Note: the PDK is modified. The flow below ran on ASAP7 with modified .lib files, in which the cells' delays, pin capacitances and power were randomly rescaled. The results are therefore not those of the original ASAP7. The other PDK files (.lef, .gds, wire RC) are unchanged.

--- src/rtl/serial_transmitter_if.sv ---
`default_nettype none
// ============================================================================
// serial_transmitter_if
// Load handshake and serial link signals of the serial transmitter.
// Revision: 1.0
// ============================================================================
interface serial_transmitter_if #(
  parameter int W = 8
);
  logic         en;
  logic         load_valid;
  logic         load_ready;
  logic [W-1:0] load_data;
  logic         out;
  logic         out_valid;
  logic         busy;
  logic         done;

  // Word source / link consumer side
  modport master (
    output en,
    output load_valid,
    output load_data,
    input  load_ready,
    input  out,
    input  out_valid,
    input  busy,
    input  done
  );

  // Transmitter side
  modport slave (
    input  en,
    input  load_valid,
    input  load_data,
    output load_ready,
    output out,
    output out_valid,
    output busy,
    output done
  );
endinterface
`default_nettype wire

--- src/rtl/serial_transmitter.sv ---
`default_nettype none
// ============================================================================
// serial_transmitter
// Parallel-to-serial transmitter, LSB first, one bit per enabled cycle.
// Revision: 1.0
// ============================================================================
module serial_transmitter #(
  parameter int W = 8
) (
  input  logic                 clk,
  input  logic                 reset,
  serial_transmitter_if.slave  bus
);

  localparam int            CW   = (W > 1) ? $clog2(W) : 1;
  localparam logic [CW-1:0] LAST = CW'(W - 1);

  typedef enum logic [0:0] {
    IDLE  = 1'b0,
    SHIFT = 1'b1
  } state_t;

  state_t        state;
  state_t        state_nxt;
  logic [W-1:0]  sreg;
  logic [W-1:0]  sreg_nxt;
  logic [CW-1:0] cnt;
  logic [CW-1:0] cnt_nxt;
  logic          done_r;
  logic          done_nxt;
  logic          last_bit;

  // The final bit of a word is consumed on this edge; a new word may load here.
  assign last_bit = (state == SHIFT) && bus.en && (cnt == LAST);

  always_ff @(posedge clk) begin
    if (reset) begin
      state  <= IDLE;
      sreg   <= '0;
      cnt    <= '0;
      done_r <= 1'b0;
    end else begin
      state  <= state_nxt;
      sreg   <= sreg_nxt;
      cnt    <= cnt_nxt;
      done_r <= done_nxt;
    end
  end

  always_comb begin
    state_nxt = state;
    sreg_nxt  = sreg;
    cnt_nxt   = cnt;
    done_nxt  = 1'b0;
    case (state)
      IDLE: begin
        if (bus.load_valid) begin
          sreg_nxt  = bus.load_data;
          cnt_nxt   = '0;
          state_nxt = SHIFT;
        end
      end
      SHIFT: begin
        if (bus.en) begin
          if (cnt == LAST) begin
            done_nxt = 1'b1;
            if (bus.load_valid) begin
              sreg_nxt = bus.load_data;
              cnt_nxt  = '0;
            end else begin
              sreg_nxt  = sreg >> 1;
              state_nxt = IDLE;
            end
          end else begin
            sreg_nxt = sreg >> 1;
            cnt_nxt  = cnt + CW'(1);
          end
        end
      end
      default: begin
        state_nxt = IDLE;
      end
    endcase
  end

  assign bus.out        = (state == SHIFT) ? sreg[0] : 1'b0;
  assign bus.out_valid  = (state == SHIFT);
  assign bus.busy       = (state == SHIFT);
  assign bus.load_ready = (state == IDLE) || last_bit;
  assign bus.done       = done_r;

endmodule
`default_nettype wire

--- src/flat_wrapper.sv ---
// flat-port wrapper written by rule: the top's interface ports become plain ports
module serial_transmitter_flat 
#(
  parameter int W = 8
)
  (clk, reset, bus_en, bus_load_valid, bus_load_data, bus_load_ready, bus_out, bus_out_valid, bus_busy, bus_done);
  serial_transmitter_if #(.W(W)) bus_i ();
  input  logic clk;
  input  logic reset;
  input wire logic [$bits(bus_i.en)-1:0] bus_en;
  input wire logic [$bits(bus_i.load_valid)-1:0] bus_load_valid;
  input wire logic [$bits(bus_i.load_data)-1:0] bus_load_data;
  output wire logic [$bits(bus_i.load_ready)-1:0] bus_load_ready;
  output wire logic [$bits(bus_i.out)-1:0] bus_out;
  output wire logic [$bits(bus_i.out_valid)-1:0] bus_out_valid;
  output wire logic [$bits(bus_i.busy)-1:0] bus_busy;
  output wire logic [$bits(bus_i.done)-1:0] bus_done;
  assign bus_i.en = bus_en;
  assign bus_i.load_valid = bus_load_valid;
  assign bus_i.load_data = bus_load_data;
  assign bus_load_ready = bus_i.load_ready;
  assign bus_out = bus_i.out;
  assign bus_out_valid = bus_i.out_valid;
  assign bus_busy = bus_i.busy;
  assign bus_done = bus_i.done;
  serial_transmitter #(.W(W)) u_core (.clk(clk), .reset(reset), .bus(bus_i));
endmodule
--- config.mk ---
export PLATFORM = asap7
export DESIGN_NAME = serial_transmitter_flat
export DESIGN_NICKNAME = d
export VERILOG_FILES = /design/src/rtl/serial_transmitter_if.sv /design/src/rtl/serial_transmitter.sv /design/src/flat_wrapper.sv
export SDC_FILE = /design/constraint.sdc
export NUM_CORES = 1
export LEC_CHECK = 0
export BC_NLDM_LIB_FILES = /design/modified/asap7sc7p5t_AO_RVT_FF_nldm_211120.lib /design/modified/asap7sc7p5t_INVBUF_RVT_FF_nldm_220122.lib /design/modified/asap7sc7p5t_OA_RVT_FF_nldm_211120.lib /design/modified/asap7sc7p5t_SIMPLE_RVT_FF_nldm_211120.lib /design/modified/asap7sc7p5t_SEQ_RVT_FF_nldm_220123.lib
export CAP_MARGIN = 20
export CORE_MARGIN = 1.2
export CORE_UTILIZATION = 45
export CORNER = BC
export CTS_BUF_LIST = BUFx8_ASAP7_75t_R
export DETAILED_ROUTE_END_ITERATION = 12
export DONT_BUFFER_PORTS = 1
export GPL_ROUTABILITY_DRIVEN = 0
export MAX_ROUTING_LAYER = M5
export REMOVE_ABC_BUFFERS = 1
export SLEW_MARGIN = 20
export SYNTH_ARGS = -nofsm -noshare
export SYNTH_HDL_FRONTEND = slang
export SYNTH_SLANG_ARGS = --single-unit
--- constraint.sdc ---
# times in ps, capacitances in fF
create_clock -name clk -period 175 [get_ports clk]
set_input_delay 17.5 -clock clk [delete_from_list [all_inputs] [get_ports clk]]
set_output_delay 17.5 -clock clk [all_outputs]
set_load 5 [all_outputs]
--- asap7_excerpts/config.mk ---
# From asap7/config.mk (excerpt)
# A value set with ?= is a default, which the design's own settings replace.
export DONT_USE_CELLS          = *x1p*_ASAP7* *xp*_ASAP7*
export DONT_USE_CELLS          += SDF* ICG*
export PLACE_DENSITY ?= 0.60
export MIN_ROUTING_LAYER       ?= M2
export MIN_CLK_ROUTING_LAYER   ?= M4
export MAX_ROUTING_LAYER       ?= M7
--- asap7_excerpts/tech.lef ---
# From asap7/lef/asap7_tech_1x_201209.lef (excerpt)
LAYER M2
  TYPE ROUTING ;
  DIRECTION HORIZONTAL ;
  WIDTH 0.018 ;
  PITCH 0.045 0.036 ;
END M2
LAYER M3
  TYPE ROUTING ;
  DIRECTION VERTICAL ;
  PITCH 0.036 ;
  WIDTH 0.018 ;
END M3
LAYER M4
  TYPE ROUTING ;
  DIRECTION HORIZONTAL ;
  PITCH 0.048 ;
  WIDTH 0.024 ;
END M4
LAYER M5
  TYPE ROUTING ;
  DIRECTION VERTICAL ;
  PITCH 0.048 ;
  WIDTH 0.024 ;
END M5
LAYER M6
  TYPE ROUTING ;
  DIRECTION HORIZONTAL ;
  PITCH 0.064 ;
  WIDTH 0.032 ;
END M6
LAYER M7
  TYPE ROUTING ;
  DIRECTION VERTICAL ;
  PITCH 0.064 ;
  WIDTH 0.032 ;
  TYPE ROUTING ;
  DIRECTION VERTICAL ;
END M7
# From asap7/lef/asap7sc7p5t_28_R_1x_220121a.lef (excerpt)
SITE asap7sc7p5t
  CLASS CORE ;
  SIZE 0.054 BY 0.270 ;
END asap7sc7p5t
--- asap7_excerpts/setRC.tcl ---
# From asap7/setRC.tcl (excerpt)
# kohm/um and fF/um, for estimates until the routed wires are extracted.
set_layer_rc -layer M2 -resistance 4.62311E-02 -capacitance 1.84542E-01
set_layer_rc -layer M3 -resistance 3.63251E-02 -capacitance 1.53955E-01
set_layer_rc -layer M4 -resistance 2.03083E-02 -capacitance 1.89434E-01
set_layer_rc -layer M5 -resistance 1.93005E-02 -capacitance 1.71593E-01
set_layer_rc -layer M6 -resistance 1.18619E-02 -capacitance 1.76146E-01
set_layer_rc -layer M7 -resistance 1.25311E-02 -capacitance 1.47030E-01
set_wire_rc -signal -resistance 3.23151E-02 -capacitance 1.73323E-01
set_wire_rc -clock -resistance 5.13971E-02 -capacitance 1.44549E-01
--- asap7_excerpts/modified/cells.lib ---
/* modified .lib (not the original values) */
/* An excerpt, not the whole library; the values are the modified ones that the flow read. It holds,
   for a selection of cell families, the type with the most total area after synthesis (run 1). Some
   cells of the worst setup path after synthesis (run 1) are included. Delay tables are given for
   some arcs of that path, cut to the rows and columns near its slews and loads. Further tables are
   examples, with their first few index points only. All files have the units and conditions of the
   first. Everything else is left out. */
/* /design/modified/asap7sc7p5t_AO_RVT_FF_nldm_211120.lib (modified) */
library (asap7sc7p5t_AO_RVT_FF_nldm_211120) {
  delay_model : table_lookup;
  capacitive_load_unit (1,ff);
  leakage_power_unit : "1pW";
  time_unit : "1ps";
  voltage_unit : "1V";
  nom_voltage : 0.77;
  lu_table_template (delay_template_7x7_x1) {
    variable_1 : input_net_transition;
    variable_2 : total_output_net_capacitance;
  }
  power_lut_template (power_template_7x7_x1) {
    variable_1 : input_transition_time;
    variable_2 : total_output_net_capacitance;
  }
  cell (AO21x1_ASAP7_75t_R) {
    area : 0.08748;
    pin (Y) {
      direction : output;
      function : "(A1 * A2) + (B)";
      timing () {
        related_pin : "A1";
        timing_sense : positive_unate;
        timing_type : combinational;
        cell_rise (delay_template_7x7_x1) {
          index_1 ("20, 40");
          index_2 ("0.72, 1.44, 2.88");
          values ( \
            "12.1449, 14.0667, 17.4729", \
            "13.8127, 15.7586, 19.2064" \
          );
        }
      }
    }
    pin (A1) {
      direction : input;
      capacitance : 0.725409;
    }
    pin (A2) {
      direction : input;
      capacitance : 0.741982;
    }
    pin (B) {
      direction : input;
      capacitance : 0.742322;
    }
  }
  cell (AOI221x1_ASAP7_75t_R) {
    area : 0.20412;
    leakage_power () {
      value : 26.9288;
    }
    pin (Y) {
      direction : output;
      function : "(!A1 * !B1 * !C) + (!A1 * !B2 * !C) + (!A2 * !B1 * !C) + (!A2 * !B2 * !C)";
      internal_power () {
        related_pin : "C";
        when : "(!A1 * !A2 * !B1 * !B2)";
        rise_power (power_template_7x7_x1) {
          index_1 ("5, 10, 20");
          index_2 ("0.72, 1.44, 2.88");
          values ( \
            "0.165897, 0.167919, 0.169668", \
            "0.161844, 0.163934, 0.16491", \
            "0.161344, 0.162886, 0.164676" \
          );
        }
      }
    }
    pin (A1) {
      direction : input;
      capacitance : 1.14153;
    }
    pin (A2) {
      direction : input;
      capacitance : 1.08776;
    }
    pin (B1) {
      direction : input;
      capacitance : 1.14433;
    }
    pin (B2) {
      direction : input;
      capacitance : 1.09652;
    }
    pin (C) {
      direction : input;
      capacitance : 1.11541;
    }
  }
}
/* /design/modified/asap7sc7p5t_INVBUF_RVT_FF_nldm_220122.lib (modified) */
library (asap7sc7p5t_INVBUF_RVT_FF_nldm_211120) {
  lu_table_template (delay_template_7x7_x1) {
    variable_1 : input_net_transition;
    variable_2 : total_output_net_capacitance;
  }
  cell (BUFx3_ASAP7_75t_R) {
    area : 0.08748;
    leakage_power () {
      value : 66.5371;
    }
    pin (Y) {
      direction : output;
      function : "A";
      timing () {
        related_pin : "A";
        timing_sense : positive_unate;
        timing_type : combinational;
        cell_rise (delay_template_7x7_x1) {
          index_1 ("5, 10, 20");
          index_2 ("2.88, 5.76, 11.52, 23.04");
          values ( \
            "12.8726, 15.6834, 20.8387, 30.8128", \
            "14.3343, 17.1345, 22.2824, 32.2578", \
            "16.9702, 19.7826, 24.8887, 34.8675" \
          );
        }
      }
    }
    pin (A) {
      direction : input;
      capacitance : 0.943178;
    }
  }
  cell (INVx1_ASAP7_75t_R) {
    area : 0.04374;
    leakage_power () {
      value : 12.3942;
    }
    pin (Y) {
      direction : output;
      function : "!A";
    }
    pin (A) {
      direction : input;
      capacitance : 0.820459;
    }
  }
  cell (INVx2_ASAP7_75t_R) {
    area : 0.05832;
    pin (Y) {
      direction : output;
      function : "!A";
      timing () {
        related_pin : "A";
        timing_sense : negative_unate;
        timing_type : combinational;
        cell_rise (delay_template_7x7_x1) {
          index_1 ("20, 40");
          index_2 ("5.76, 11.52");
          values ( \
            "12.196, 18.0711", \
            "16.2933, 23.3644" \
          );
        }
      }
    }
    pin (A) {
      direction : input;
      capacitance : 1.58454;
    }
  }
}
/* /design/modified/asap7sc7p5t_OA_RVT_FF_nldm_211120.lib (modified) */
library (asap7sc7p5t_OA_RVT_FF_nldm_211120) {
  lu_table_template (delay_template_7x7_x1) {
    variable_1 : input_net_transition;
    variable_2 : total_output_net_capacitance;
  }
  power_lut_template (power_template_7x7_x1) {
    variable_1 : input_transition_time;
    variable_2 : total_output_net_capacitance;
  }
  cell (OA21x2_ASAP7_75t_R) {
    area : 0.10206;
    leakage_power () {
      value : 42.6215;
    }
    pin (Y) {
      direction : output;
      function : "(A1 * B) + (A2 * B)";
      timing () {
        related_pin : "A1";
        timing_sense : positive_unate;
        timing_type : combinational;
        cell_rise (delay_template_7x7_x1) {
          index_1 ("10, 20");
          index_2 ("1.44, 2.88");
          values ( \
            "19.6702, 22.5816", \
            "22.893, 25.7744" \
          );
        }
      }
      internal_power () {
        related_pin : "B";
        when : "(!A1 * A2)";
        rise_power (power_template_7x7_x1) {
          index_1 ("5, 10");
          index_2 ("1.44, 2.88, 5.76");
          values ( \
            "0.183513, 0.192006, 0.201469", \
            "0.178526, 0.186455, 0.196422" \
          );
        }
      }
    }
    pin (A1) {
      direction : input;
      capacitance : 0.723478;
    }
    pin (A2) {
      direction : input;
      capacitance : 0.758733;
    }
    pin (B) {
      direction : input;
      capacitance : 0.744496;
    }
  }
}
/* /design/modified/asap7sc7p5t_SIMPLE_RVT_FF_nldm_211120.lib (modified) */
library (asap7sc7p5t_SIMPLE_RVT_FF_nldm_250407) {
  lu_table_template (delay_template_7x7) {
    variable_1 : input_net_transition;
    variable_2 : total_output_net_capacitance;
  }
  cell (AND3x1_ASAP7_75t_R) {
    area : 0.08748;
    pin (Y) {
      direction : output;
      function : "(A * B * C)";
      timing () {
        related_pin : "C";
        timing_sense : positive_unate;
        timing_type : combinational;
        cell_rise (delay_template_7x7) {
          index_1 ("10, 20, 40");
          index_2 ("0.72, 1.44");
          values ( \
            "20.4746, 23.4649", \
            "21.853, 24.8533", \
            "23.8392, 26.9233" \
          );
        }
      }
    }
    pin (A) {
      direction : input;
      capacitance : 0.797053;
    }
    pin (B) {
      direction : input;
      capacitance : 0.747185;
    }
    pin (C) {
      direction : input;
      capacitance : 0.787409;
    }
  }
  cell (AND4x2_ASAP7_75t_R) {
    area : 0.11664;
    cell_leakage_power : 53.6427;
    leakage_power () {
      value : 53.6427;
    }
    pin (Y) {
      direction : output;
      function : "(A * B * C * D)";
    }
    pin (A) {
      direction : input;
      capacitance : 0.801355;
    }
    pin (B) {
      direction : input;
      capacitance : 0.748643;
    }
    pin (C) {
      direction : input;
      capacitance : 0.745868;
    }
    pin (D) {
      direction : input;
      capacitance : 0.7675;
    }
  }
  cell (NAND2x1_ASAP7_75t_R) {
    area : 0.08748;
    cell_leakage_power : 38.7021;
    leakage_power () {
      value : 38.7021;
    }
    pin (Y) {
      direction : output;
      function : "(!A) + (!B)";
      timing () {
        related_pin : "A";
        timing_sense : negative_unate;
        timing_type : combinational;
        cell_rise (delay_template_7x7) {
          index_1 ("5, 10");
          index_2 ("0.72, 1.44");
          values ( \
            "6.82435, 8.58634", \
            "8.2667, 10.0392" \
          );
        }
      }
    }
    pin (A) {
      direction : input;
      capacitance : 1.07898;
    }
    pin (B) {
      direction : input;
      capacitance : 1.08055;
    }
  }
  cell (NOR3x2_ASAP7_75t_R) {
    area : 0.2916;
    cell_leakage_power : 54.305;
    leakage_power () {
      value : 54.305;
    }
    pin (Y) {
      direction : output;
      function : "(!A * !B * !C)";
      timing () {
        related_pin : "A";
        timing_sense : negative_unate;
        timing_type : combinational;
        cell_rise (delay_template_7x7) {
          index_1 ("5, 10, 20");
          index_2 ("1.44, 2.88");
          values ( \
            "6.9699, 9.07743", \
            "8.3639, 10.4811", \
            "10.1225, 12.9014" \
          );
        }
      }
    }
    pin (A) {
      direction : input;
      capacitance : 3.24853;
    }
    pin (B) {
      direction : input;
      capacitance : 3.17569;
    }
    pin (C) {
      direction : input;
      capacitance : 2.94771;
    }
  }
  cell (OR5x1_ASAP7_75t_R) {
    area : 0.11664;
    cell_leakage_power : 24.8057;
    leakage_power () {
      value : 24.8057;
    }
    pin (Y) {
      direction : output;
      function : "(A) + (B) + (C) + (D) + (E)";
      timing () {
        related_pin : "A";
        timing_sense : positive_unate;
        timing_type : combinational;
        cell_rise (delay_template_7x7) {
          index_1 ("5, 10");
          index_2 ("0.72, 1.44, 2.88");
          values ( \
            "14.5279, 17.1236, 21.8339", \
            "16.3688, 18.9641, 23.6858" \
          );
        }
      }
    }
    pin (A) {
      direction : input;
      capacitance : 0.527626;
    }
    pin (B) {
      direction : input;
      capacitance : 0.485905;
    }
    pin (C) {
      direction : input;
      capacitance : 0.484041;
    }
    pin (D) {
      direction : input;
      capacitance : 0.484418;
    }
    pin (E) {
      direction : input;
      capacitance : 0.522334;
    }
  }
}
/* /design/modified/asap7sc7p5t_SEQ_RVT_FF_nldm_220123.lib (modified) */
library (asap7sc7p5t_SEQ_RVT_FF_nldm_220123) {
  lu_table_template (delay_template_7x7) {
    variable_1 : input_net_transition;
    variable_2 : total_output_net_capacitance;
  }
  power_lut_template (passive_power_template_7x1) {
    variable_1 : input_transition_time;
  }
  cell (DFFHQNx1_ASAP7_75t_R) {
    area : 0.2916;
    leakage_power () {
      value : 61.7862;
    }
    pin (QN) {
      direction : output;
      function : "IQN";
      timing () {
        related_pin : "CLK";
        timing_sense : non_unate;
        timing_type : rising_edge;
        cell_fall (delay_template_7x7) {
          index_1 ("5, 10, 20");
          index_2 ("5.76, 11.52");
          values ( \
            "44.8787, 58.0308", \
            "46.2391, 59.378", \
            "48.6535, 61.8194" \
          );
        }
      }
    }
    pin (CLK) {
      direction : input;
      capacitance : 0.52723;
      internal_power () {
        when : "(!D * !QN)";
        fall_power (passive_power_template_7x1) {
          index_1 ("5, 10");
          values ( \
            "0.386867, 0.383744" \
          );
        }
      }
    }
    pin (D) {
      direction : input;
      capacitance : 0.627563;
    }
    ff (IQN,IQNN) {
      clocked_on : "CLK";
      next_state : "!D";
    }
  }
}
(results with the modified .lib)
The excerpt's cells in the synthesized netlist (run 1)
Instances and area: DFFHQNx1 (count 13, total area 3.791 um^2); AOI221x1 (count 7, total area 1.429 um^2); OA21x2 (count 11, total area 1.123 um^2); NAND2x1 (count 9, total area 0.787 um^2); AO21x1 (count 5, total area 0.437 um^2); NOR3x2 (count 1, total area 0.292 um^2); INVx1 (count 6, total area 0.262 um^2); BUFx3 (count 2, total area 0.175 um^2); AND4x2 (count 1, total area 0.117 um^2); OR5x1 (count 1, total area 0.117 um^2); AND3x1 (count 1, total area 0.087 um^2); INVx2 (count 1, total area 0.058 um^2); types not in the excerpt (9) (count 13, total area 1.327 um^2); all cells (count 71, total area 10.002 um^2).

Slew, load and delay along the worst setup path after synthesis (run 1)
No wires, ideal clock.

Path type: register to register. Clock arrival at the launching flip-flop: 0.0 ps.

Arc by arc: DFFHQNx1 (timing arc CLK -> QN, edges rise -> fall, input slew 0.0 ps, fanout 8, load 7.02 fF, cell delay 46.4 ps, arrival at the output 46.4 ps); INVx2 (timing arc A -> Y, edges fall -> rise, input slew 39.2 ps, fanout 8, load 10.52 fF, cell delay 21.9 ps, arrival at the output 68.3 ps); AO21x1 (timing arc A1 -> Y, edges rise -> rise, input slew 29.5 ps, fanout 1, load 0.94 fF, cell delay 13.5 ps, arrival at the output 81.8 ps); BUFx3 (timing arc A -> Y, edges rise -> rise, input slew 7.9 ps, fanout 9, load 7.24 fF, cell delay 17.8 ps, arrival at the output 99.7 ps); AND3x1 (timing arc C -> Y, edges rise -> rise, input slew 17.0 ps, fanout 1, load 0.71 fF, cell delay 21.4 ps, arrival at the output 121.1 ps); OA21x2 (timing arc A1 -> Y, edges rise -> rise, input slew 10.6 ps, fanout 1, load 0.63 fF, cell delay 18.2 ps, arrival at the output 139.3 ps).

Data arrival time: 139.3 ps. Data required time: 161.5 ps. Setup slack: 22.2 ps.

(results with the modified .lib)
==> flow_summary.json, run 1 <==
{
  "status": "finished clean",
  "hold_viol": 0,
  "h-tree-depth": 1,
  "fmax_mhz": 6420,
  "min_period_over_period_pct": 89.0,
  "wl_per_cell_um": 1.46,
  "area_growth_pct": 19.4,
  "first_pass_iters": 2,
  "placedCellCount": 100,
  "tightest_slew_ps": 48.6,
  "first_global_vias": 661,
  "synth-seq-area-share_pct": 37.9,
  "r2r_cells": 4,
  "cp_max_fo": 15,
  "drive_gt1_share_pct": 39.0,
  "diodes": 0,
  "die_height_um": 7.11,
  "ios": 17,
  "layout_common_cells": "13 x DFFHQNx1, 11 x OA21x2, 10 x BUFx2",
  "wirelength_um": 167,
  "end_kind": "register",
  "grt_pass1_wl_um": 285,
  "core_sq_um": 20.1,
  "yosysWarnings": 1,
  "fin_skew_ps": 1.19,
  "synth_cells": 71,
  "criticalPathCategory": "register to register",
  "wl_m4_um": 11,
  "slowest_delay_ps": 49,
  "row_count": 16,
  "via_per_inst": 5.93,
  "slew_headroom_pct": 84.8,
  "final_max_slew_viol_count": 0,
  "period_needed_ps": 156,
  "clock_latency_ps": 32,
  "cts.clk_slew.worst_paths_ps": 9,
  "setup_viol": 0,
  "syn_avg_cell_area_sq_um": 0.141,
  "drt.antenna.violating_nets": 0,
  "path_cells": "NOR3x2 > AO21x2 > OA21x2 > AOI221x1",
  "yosysUniqueCellTypes": 21,
  "crit_required_ps": 197,
  "worstHoldPathCells": 3,
  "vias": 676,
  "cts_tree": "done",
  "cts-root-to-sink-buffers": 2,
  "port_buffers": 0,
  "finalNetCount": 95,
  "track_usage_pct": 5.80,
  "power_density_mw_per_mm2": 18900,
  "grt_max_degree": 16,
  "wl_m3_um": 77,
  "fin_tns_setup_ps": 0,
  "die_w_um": 7.11,
  "worstHoldPathType": "input port to register",
  "clockRootBuffer": "BUFx8",
  "wl_m2_um": 69,
  "ys_ff_latch": 13,
  "die_area_sq_um": 50.6,
  "grt.overflow.total": 0,
  "rsz0062_at_grt": "no",
  "p_total_mw": 0.226,
  "worstPathArrival_ps": 178,
  "initial_utilization_pct": 49.9,
  "cts_made_buffers": 3,
  "dpl.hpwl_um": 120,
  "synth_area_sq_um": 10.0,
  "final_cells": 114,
  "drtIter0Drc": 41,
  "vdd_drop_max_v": 0.00551,
  "mostFrequentLayoutCell": "DFFHQNx1",
  "post-cts-setup-buffer-count": 0,
  "drc": 0,
  "p_leak_nw": 2.63,
  "start_kind": "register",
  "max-cap-violations": 0,
  "critical-path-slowest-cell": "DFFHQNx1",
  "cts_sinks": 13
}
## cells in the mapped netlist
master,count,area (sq um)
AO221x1,1,0.146
INVx2,1,0.0583
BUFx2,2,0.146
NOR2x1,3,0.262
DFFHQNx1,13,3.79
NOR3x2,1,0.292
AND4x2,1,0.117
INVx1,6,0.262
OA211x2,1,0.117
OR5x1,1,0.117
AND2x2,1,0.0875
NAND2x1,9,0.787
BUFx3,2,0.175
AO21x1,5,0.437
AOI21x1,2,0.233
OR3x1,1,0.0875
AOI221x1,7,1.43
AND3x1,1,0.0875
OA21x2,11,1.12
AO21x2,1,0.102
BUFx6f,1,0.146
## sequential cells by signal, indices dropped and copies added (netlist names)
register	flops
u_core.sreg	8
u_core.bus.busy	1
u_core.bus.done	1
u_core.cnt	3
## where the power goes
part / switching, mW / internal [mW]
Sequential: 0.00791 / 0.0650
Combinational: 0.0298 / 0.0178
Clock: 0.0422 / 0.0627
## cell families (layout without fill, tap and decap cells)
family / count (synthesis) / in the layout / synth area share, %
AO/OA/AOI/OAI: 28 / 28 / 35.9
AND/OR/NAND/NOR: 18 / 18 / 18.4
flip-flops: 13 / 13 / 37.9
buffers and inverters: 12 / 23 / 7.87
## area by class of cell
cell class / count / area (sq um)
Clock buffer: 3 / 0.525
Multi-Input combinational cell: 46 / 5.42
Sequential cell: 13 / 3.79
Fill cell: 103 / 8.12
Clock inverter: 1 / 0.0437
Inverter: 7 / 0.321
Tap cell: 32 / 0.933
Timing Repair Buffer: 12 / 0.904
## stage by stage
stage | hold slack (ps) | worst slack [ps] | cell area [sq um] | util (%)
2_1_floorplan | 12.6 | 18.0 | 9.54 | -
3_3_place_gp | 14.0 | 18.4 | 10.6 | 53.1
3_5_place_dp | 14.1 | 19.0 | 10.6 | 53.1
4_1_cts | 1.41 | 21.3 | 11.9 | 59.5
5_1_grt | 2.72 | 14.9 | 11.9 | 59.5
6_report | 1.97 | 19.2 | 11.9 | 59.5
## what timing repair did
action	in CTS	in global routing
endpoints found under the hold margin	12	0
gates resized for setup	0	0
hold buffers	10	0
## metal layers
layer	vias up	share of wire (%)	global-route usage, %
M1	274	-	-
M2	360	41	10.3
M3	31	46	7.81
M4	11	6.6	1.58
M5	0	4.8	2.14
M6	0	0	-
M7	-	0	-
## worst paths after layout
kind	start	to	slack [ps]
worst max-delay path	u_core.cnt[2]$_SDFFE_PP0P_	u_core.sreg[6]$_SDFFE_PP0P_	19
worst min register to register	u_core.sreg[6]$_SDFFE_PP0P_	u_core.sreg[6]$_SDFFE_PP0P_	37
worst max register to register	u_core.cnt[2]$_SDFFE_PP0P_	u_core.sreg[6]$_SDFFE_PP0P_	19
worst min-delay path	bus_load_valid	u_core.bus.busy$_SDFF_PP0_	2
## critical path, delay by kind of cell, from the launching register on
kind	cells	cell delay [ps]
flops	1	49
compound gates	3	69
simple gates	1	21
(Power assumes the default switching activity.)
==> run 2, diff against run 1 <==
--- a/config.mk
+++ b/config.mk
@@ -8,7 +8,7 @@
 export BC_NLDM_LIB_FILES = /design/modified/asap7sc7p5t_AO_RVT_FF_nldm_211120.lib /design/modified/asap7sc7p5t_INVBUF_RVT_FF_nldm_220122.lib /design/modified/asap7sc7p5t_OA_RVT_FF_nldm_211120.lib /design/modified/asap7sc7p5t_SIMPLE_RVT_FF_nldm_211120.lib /design/modified/asap7sc7p5t_SEQ_RVT_FF_nldm_220123.lib
 export CAP_MARGIN = 20
 export CORE_MARGIN = 1.2
-export CORE_UTILIZATION = 45
+export CORE_UTILIZATION = 29
 export CORNER = BC
 export CTS_BUF_LIST = BUFx8_ASAP7_75t_R
 export DETAILED_ROUTE_END_ITERATION = 12
(results with the modified .lib)
==> run 2 against run 1 <==
  * Non-clock buffer count rose by 1
  * Critical endpoint is now u_core.sreg[7]$_SDFFE_PP0P_
  * Via count fell by 2.1%
  * Cell count rose by 9.6%
==> flow_summary.json, run 2 (synthesis results as in run 1) <==
{
  "status": "finished clean",
  "fmax_mhz": 6550,
  "die_height_um": 8.27,
  "wl_m4_um": 16,
  "grt.overflow.total": 0,
  "row_count": 21,
  "end_kind": "register",
  "grt_max_degree": 16,
  "wl_per_cell_um": 1.37,
  "final_max_slew_viol_count": 0,
  "fillers": 155,
  "finalNetCount": 96,
  "clockRootBuffer": "BUFx8",
  "track_usage_pct": 4.49,
  "top_regs": "u_core.sreg x8, u_core.cnt x3",
  "drive_gt1_share_pct": 39.8,
  "cts_made_buffers": 3,
  "h-tree-depth": 1,
  "first_global_vias": 656,
  "worstPathArrival_ps": 182,
  "r2r-start": "u_core.bus.busy$_SDFF_PP0_",
  "initial_utilization_pct": 30.5,
  "ctsResizeCount": 0,
  "hold_viol": 0,
  "drtIter0Drc": 62,
  "cts.clk_slew.worst_paths_ps": 9,
  "postPlaceCellArea_sq_um": 11.0,
  "fin_util_pct": 37.6,
  "port_buffers": 0,
  "layout_common_cells": "13 x DFFHQNx1, 11 x OA21x2, 10 x BUFx2",
  "p_leak_nw": 2.71,
  "grt_pass1_wl_um": 295,
  "die_area_sq_um": 68.4,
  "largest_reg_flops": 8,
  "via_per_inst": 5.30,
  "largest-register": "u_core.sreg",
  "setup_viol": 0,
  "clock_latency_ps": 32,
  "diodes": 0,
  "cp_max_fo": 9,
  "holdCritStartpoint": "bus_load_valid",
  "hold-worst-slack_ps": 1.35,
  "ios": 17,
  "vdd_drop_max_v": 0.0108,
  "dpl.hpwl_um": 127,
  "wl_m2_um": 73,
  "holdBufCountCts": 10,
  "post-cts-setup-buffer-count": 0,
  "place_ws_ps": 20.2,
  "period_needed_ps": 153,
  "cts_sinks": 13,
  "area_growth_pct": 23.2,
  "power_density_mw_per_mm2": 18400,
  "wirelength_um": 171,
  "max-cap-violations": 0,
  "start_kind": "register",
  "cts_tree": "done",
  "vias": 662,
  "drc": 0,
  "drt.antenna.violating_nets": 0,
  "routed.top_layer": "M5",
  "core_sq_um": 32.8,
  "criticalPathCategory": "register to register",
  "fin_tns_setup_ps": 0,
  "min_period_over_period_pct": 87.2,
  "finalInstanceArea_sq_um": 12.3,
  "die_w_um": 8.27,
  "fin_skew_ps": 0.911,
  "slew_headroom_pct": 85.0,
  "worstHoldPathType": "input port to register",
  "mostFrequentLayoutCell": "DFFHQNx1",
  "setup_ws_ps": 22.3,
  "crit_start": "u_core.bus.busy$_SDFF_PP0_",
  "tightest_slew_ps": 47.9,
  "cts-root-to-sink-buffers": 2,
  "crit_required_ps": 204,
  "rsz0062_at_grt": "no",
  "wl_m3_um": 74,
  "first_pass_iters": 2
}
## run 2: cell type report
cell class	count	area, sq um	share of cell area [%]
clock inverters	1	0.0437	0.355
multi-input cells	46	5.42	44.0
inverters	7	0.321	2.60
flip-flops and latches	13	3.79	30.8
clock buffers	3	0.525	4.26
well taps	42	1.22	9.94
repair buffers	13	0.991	8.05
## run 2: critical path: stages, from the launching register on
cell and delay, ps:
DFFHQNx1 50, AND2x2 29, AO21x1 28, AND3x1 23, OA21x2 19
## run 2: worst paths after layout
check                                              endpoint  cells after the start  slack, ps
worst min register to register  u_core.sreg[3]$_SDFFE_PP0P_                      1         38
worst min-delay path             u_core.bus.busy$_SDFF_PP0_                      3          1
worst max register to register  u_core.sreg[7]$_SDFFE_PP0P_                      4         22
worst max-delay path            u_core.sreg[7]$_SDFFE_PP0P_                      4         22
## run 2: metal layers
| layer | vias up | track usage (%) |
|---|---|---|
| M1 | 276 | - |
| M2 | 334 | 7.73 |
| M3 | 39 | 5.85 |
| M4 | 13 | 2.32 |
| M5 | 0 | 1.14 |
| M6 | 0 | - |
| M7 | - | - |
## run 2: report_power, final
part           leakage [nW]  switching, mW  internal [mW]
logic                  1.61         0.0302         0.0178
clock network         0.239         0.0432         0.0627
registers             0.862        0.00793         0.0650
total                  2.71         0.0813          0.146
## run 2: stage by stage
step                total power, mW  cells
detailed placement            0.115    111
global placement              0.115    111
global route                  0.236    125
floorplan                     0.110     66
CTS                           0.229    125
finish                        0.227    125
==> run 3, diff against run 2 <==
--- a/config.mk
+++ b/config.mk
@@ -5,6 +5,7 @@
 export SDC_FILE = /design/constraint.sdc
 export NUM_CORES = 1
 export LEC_CHECK = 0
+export ABC_AREA = 1
 export BC_NLDM_LIB_FILES = /design/modified/asap7sc7p5t_AO_RVT_FF_nldm_211120.lib /design/modified/asap7sc7p5t_INVBUF_RVT_FF_nldm_220122.lib /design/modified/asap7sc7p5t_OA_RVT_FF_nldm_211120.lib /design/modified/asap7sc7p5t_SIMPLE_RVT_FF_nldm_211120.lib /design/modified/asap7sc7p5t_SEQ_RVT_FF_nldm_220123.lib
 export CAP_MARGIN = 20
 export CORE_MARGIN = 1.2
@@ -14,7 +15,6 @@
 export DETAILED_ROUTE_END_ITERATION = 12
 export DONT_BUFFER_PORTS = 1
 export GPL_ROUTABILITY_DRIVEN = 0
-export MAX_ROUTING_LAYER = M5
 export REMOVE_ABC_BUFFERS = 1
 export SLEW_MARGIN = 20
 export SYNTH_ARGS = -nofsm -noshare
(results with the modified .lib)
==> run 3 against run 2 <==
  * Area after synthesis rose by 18%
  * Sequential share of layout area down 4.2 points
  * Register-to-register slack hardly changed
  * Cell count up 24%
  * Clock power hardly changed
  * First-iteration DRC count down 92%
  * Global-route usage shrank 1.1 points
  * Hold slack gained 0.31 ps
  * Sequential power up 1%
  * Die area increased by 13%
  * Sequential cell count stayed put
  * Synthesized cell count grew 35%
  * Critical path type is now register to primary output
==> flow_summary.json, run 3 <==
{
  "status": "finished clean",
  "drc": 0,
  "track_usage_pct": 3.36,
  "tightest_slew_ps": 54.0,
  "crit_buf_inv": 1,
  "finalNetCount": 122,
  "via_per_inst": 4.99,
  "mostFrequentLayoutCell": "INVx1",
  "vdd_drop_max_v": 0.00498,
  "fin_skew_ps": 0.592,
  "cp_max_fo": 6,
  "yosysMostFrequentCell": "INVx1",
  "cts-root-to-sink-buffers": 2,
  "cts_sinks": 13,
  "synth_cells": 96,
  "worstHoldPathCells": 3,
  "synth_area_leaders": "DFFHQNx1 32%, AOI21x1 21%, NAND3x1 12%",
  "fillers": 199,
  "path_cells": "NOR2x2 > INVx1 > AND2x2",
  "ys_ff_latch": 13,
  "crit_start": "u_core.bus.busy$_SDFF_PP0_",
  "dpl.hpwl_um": 142,
  "core_sq_um": 39.2,
  "cts_made_buffers": 3,
  "hold_viol": 0,
  "max-cap-violations": 0,
  "grt_pass1_wl_um": 331,
  "cts_tree": "done",
  "yosysWarnings": 1,
  "worstPathArrival_ps": 148,
  "largest-register": "u_core.sreg",
  "reg2reg_slack_ps": 23,
  "criticalPathCategory": "register to primary output",
  "async_flop_share_pct": 0,
  "layout_common_cells": "23 x INVx1, 21 x AOI21x1, 13 x DFFHQNx1",
  "start_kind": "register",
  "yosysUniqueCellTypes": 19,
  "critical-path-slowest-cell": "DFFHQNx1",
  "clockRootBuffer": "BUFx8",
  "min_period_over_period_pct": 94.5,
  "worstHoldPathType": "input port to register",
  "wl_per_cell_um": 1.22,
  "area_growth_pct": 20.3,
  "ctsResizeCount": 0,
  "die_height_um": 8.79,
  "slowest_delay_ps": 54,
  "ios": 17,
  "synth-seq-area-share_pct": 32.0,
  "drive_gt1_share_pct": 23.9,
  "crit_required_ps": 158,
  "cts.clk_slew.worst_paths_ps": 9,
  "synth_top_area_share_pct": 32.0,
  "end_kind": "primary output",
  "syn_avg_cell_area_sq_um": 0.123,
  "cp_top_family": "flip-flops",
  "power_density_mw_per_mm2": 17700,
  "clock_latency_ps": 32,
  "drtIter0Drc": 5,
  "r2r_cells": 4,
  "grt_max_degree": 17,
  "largest_reg_flops": 8,
  "synth_area_sq_um": 11.8,
  "slew_headroom_pct": 83.1,
  "holdCritStartpoint": "bus_load_valid",
  "first_global_vias": 787,
  "row_count": 23,
  "fin_util_pct": 36.3,
  "whs_endpoint": "u_core.cnt[0]$_SDFFE_PP0P_",
  "final_max_slew_viol_count": 0,
  "port_buffers": 0,
  "h-tree-depth": 1,
  "die_w_um": 8.79,
  "fmax_mhz": 6050,
  "yosys.area.top_type": "DFFHQNx1",
  "r2r-start": "u_core.bus.busy$_SDFF_PP0_",
  "rsz0062_at_grt": "no",
  "yosys_most_used_dff": "DFFHQNx1",
  "hold-worst-slack_ps": 1.66,
  "die_area_sq_um": 77.2,
  "vias": 773,
  "setup_viol": 0,
  "drt.antenna.violating_nets": 0,
  "grt.overflow.total": 0,
  "diodes": 0,
  "fin_tns_setup_ps": 0,
  "wirelength_um": 189,
  "p_leak_nw": 3.31,
  "first_pass_iters": 2,
  "period_needed_ps": 165,
  "top_regs": "u_core.sreg x8, u_core.cnt x3",
  "initial_utilization_pct": 30.2,
  "r2r_end": "u_core.sreg[4]$_SDFFE_PP0P_",
  "synth_commonest_cells": "22 x INVx1, 21 x AOI21x1, 13 x DFFHQNx1"
}
==> run 3: cell types whose count changed after synthesis, moves of 2 or more <==
cell	before	now
OA21x2	11	2
AOI221x1	7	0
AOI21x1	2	21
NOR2x1	3	5
INVx1	6	22
NAND2x2	0	2
NAND2x1	9	2
NAND3x1	0	9
AO21x1	5	9
==> run 3: metrics by stage <==
step / std cells / power (mW) / area [sq um] / setup WS [ps]
4_1_cts: 155 / 0.255 / 14.2 / 8.99
3_5_place_dp: 139 / 0.138 / 12.8 / 19.1
3_3_place_gp: 139 / 0.138 / 12.8 / 21.8
2_1_floorplan: 91 / 0.132 / 11.3 / 25.2
6_report: 155 / 0.252 / 14.2 / 9.60
5_1_grt: 155 / 0.264 / 14.2 / 4.96
==> run 3: worst max-delay path by stage <==
stage	to	slack, ps	cells past startpoint
4_1_cts	bus_load_ready	9	3
3_3_place_gp	u_core.sreg[4]$_SDFFE_PP0P_	22	4
5_1_grt	bus_load_ready	5	3
6_report	bus_load_ready	10	3
3_5_place_dp	u_core.sreg[3]$_SDFFE_PP0P_	19	4
2_1_floorplan	u_core.sreg[0]$_SDFFE_PP0P_	25	5
==> run 3: what timing repair did <==
| item | CTS | global route |
|---|---|---|
| setup buffers | 1 | 0 |
| hold endpoints to repair | 13 | 0 |
| setup endpoints to repair | 1 | 0 |
| hold buffers | 11 | 0 |
==> run 3: worst reg2reg max path, stage delays in order (launching register included) <==
cell	delay (ps)
DFFHQNx1	54
NOR2x2	23
AO21x2	36
AO21x1	26
AOI21x1	8
==> run 3: logic make-up (layout without fill, tap and decap cells) <==
kind of cell	count (synthesis)	after routing	synth area share (%)
compound gates	34	34	31.9
buf+inv	28	41	13.4
simple gates	21	21	22.7
flops	13	13	32.0
==> run 3: per-layer routing <==
metal  vias up  track usage [%]  wire length, um
M3          32             6.22               85
M4           8             2.35               24
M5           0            0.667                4
M6           0                0                0
M7           -                0                0
M2         402             7.21               75
M1         331                -                -
==> run 3: layout make-up <==
class / instances / area [sq um] / share of cell area, %
Timing Repair Buffer: 14 / 1.06 / 7.47
Sequential cell: 13 / 3.79 / 26.6
Clock inverter: 1 / 0.0437 / 0.307
Tap cell: 46 / 1.34 / 9.42
Multi-Input combinational cell: 55 / 6.46 / 45.3
Clock buffer: 3 / 0.525 / 3.68
Inverter: 23 / 1.02 / 7.16
==> run 3: where the power goes <==
| group | switching, mW | internal (mW) |
|---|---|---|
| logic | 0.0520 | 0.0200 |
| registers | 0.00783 | 0.0659 |
| clock network | 0.0437 | 0.0628 |
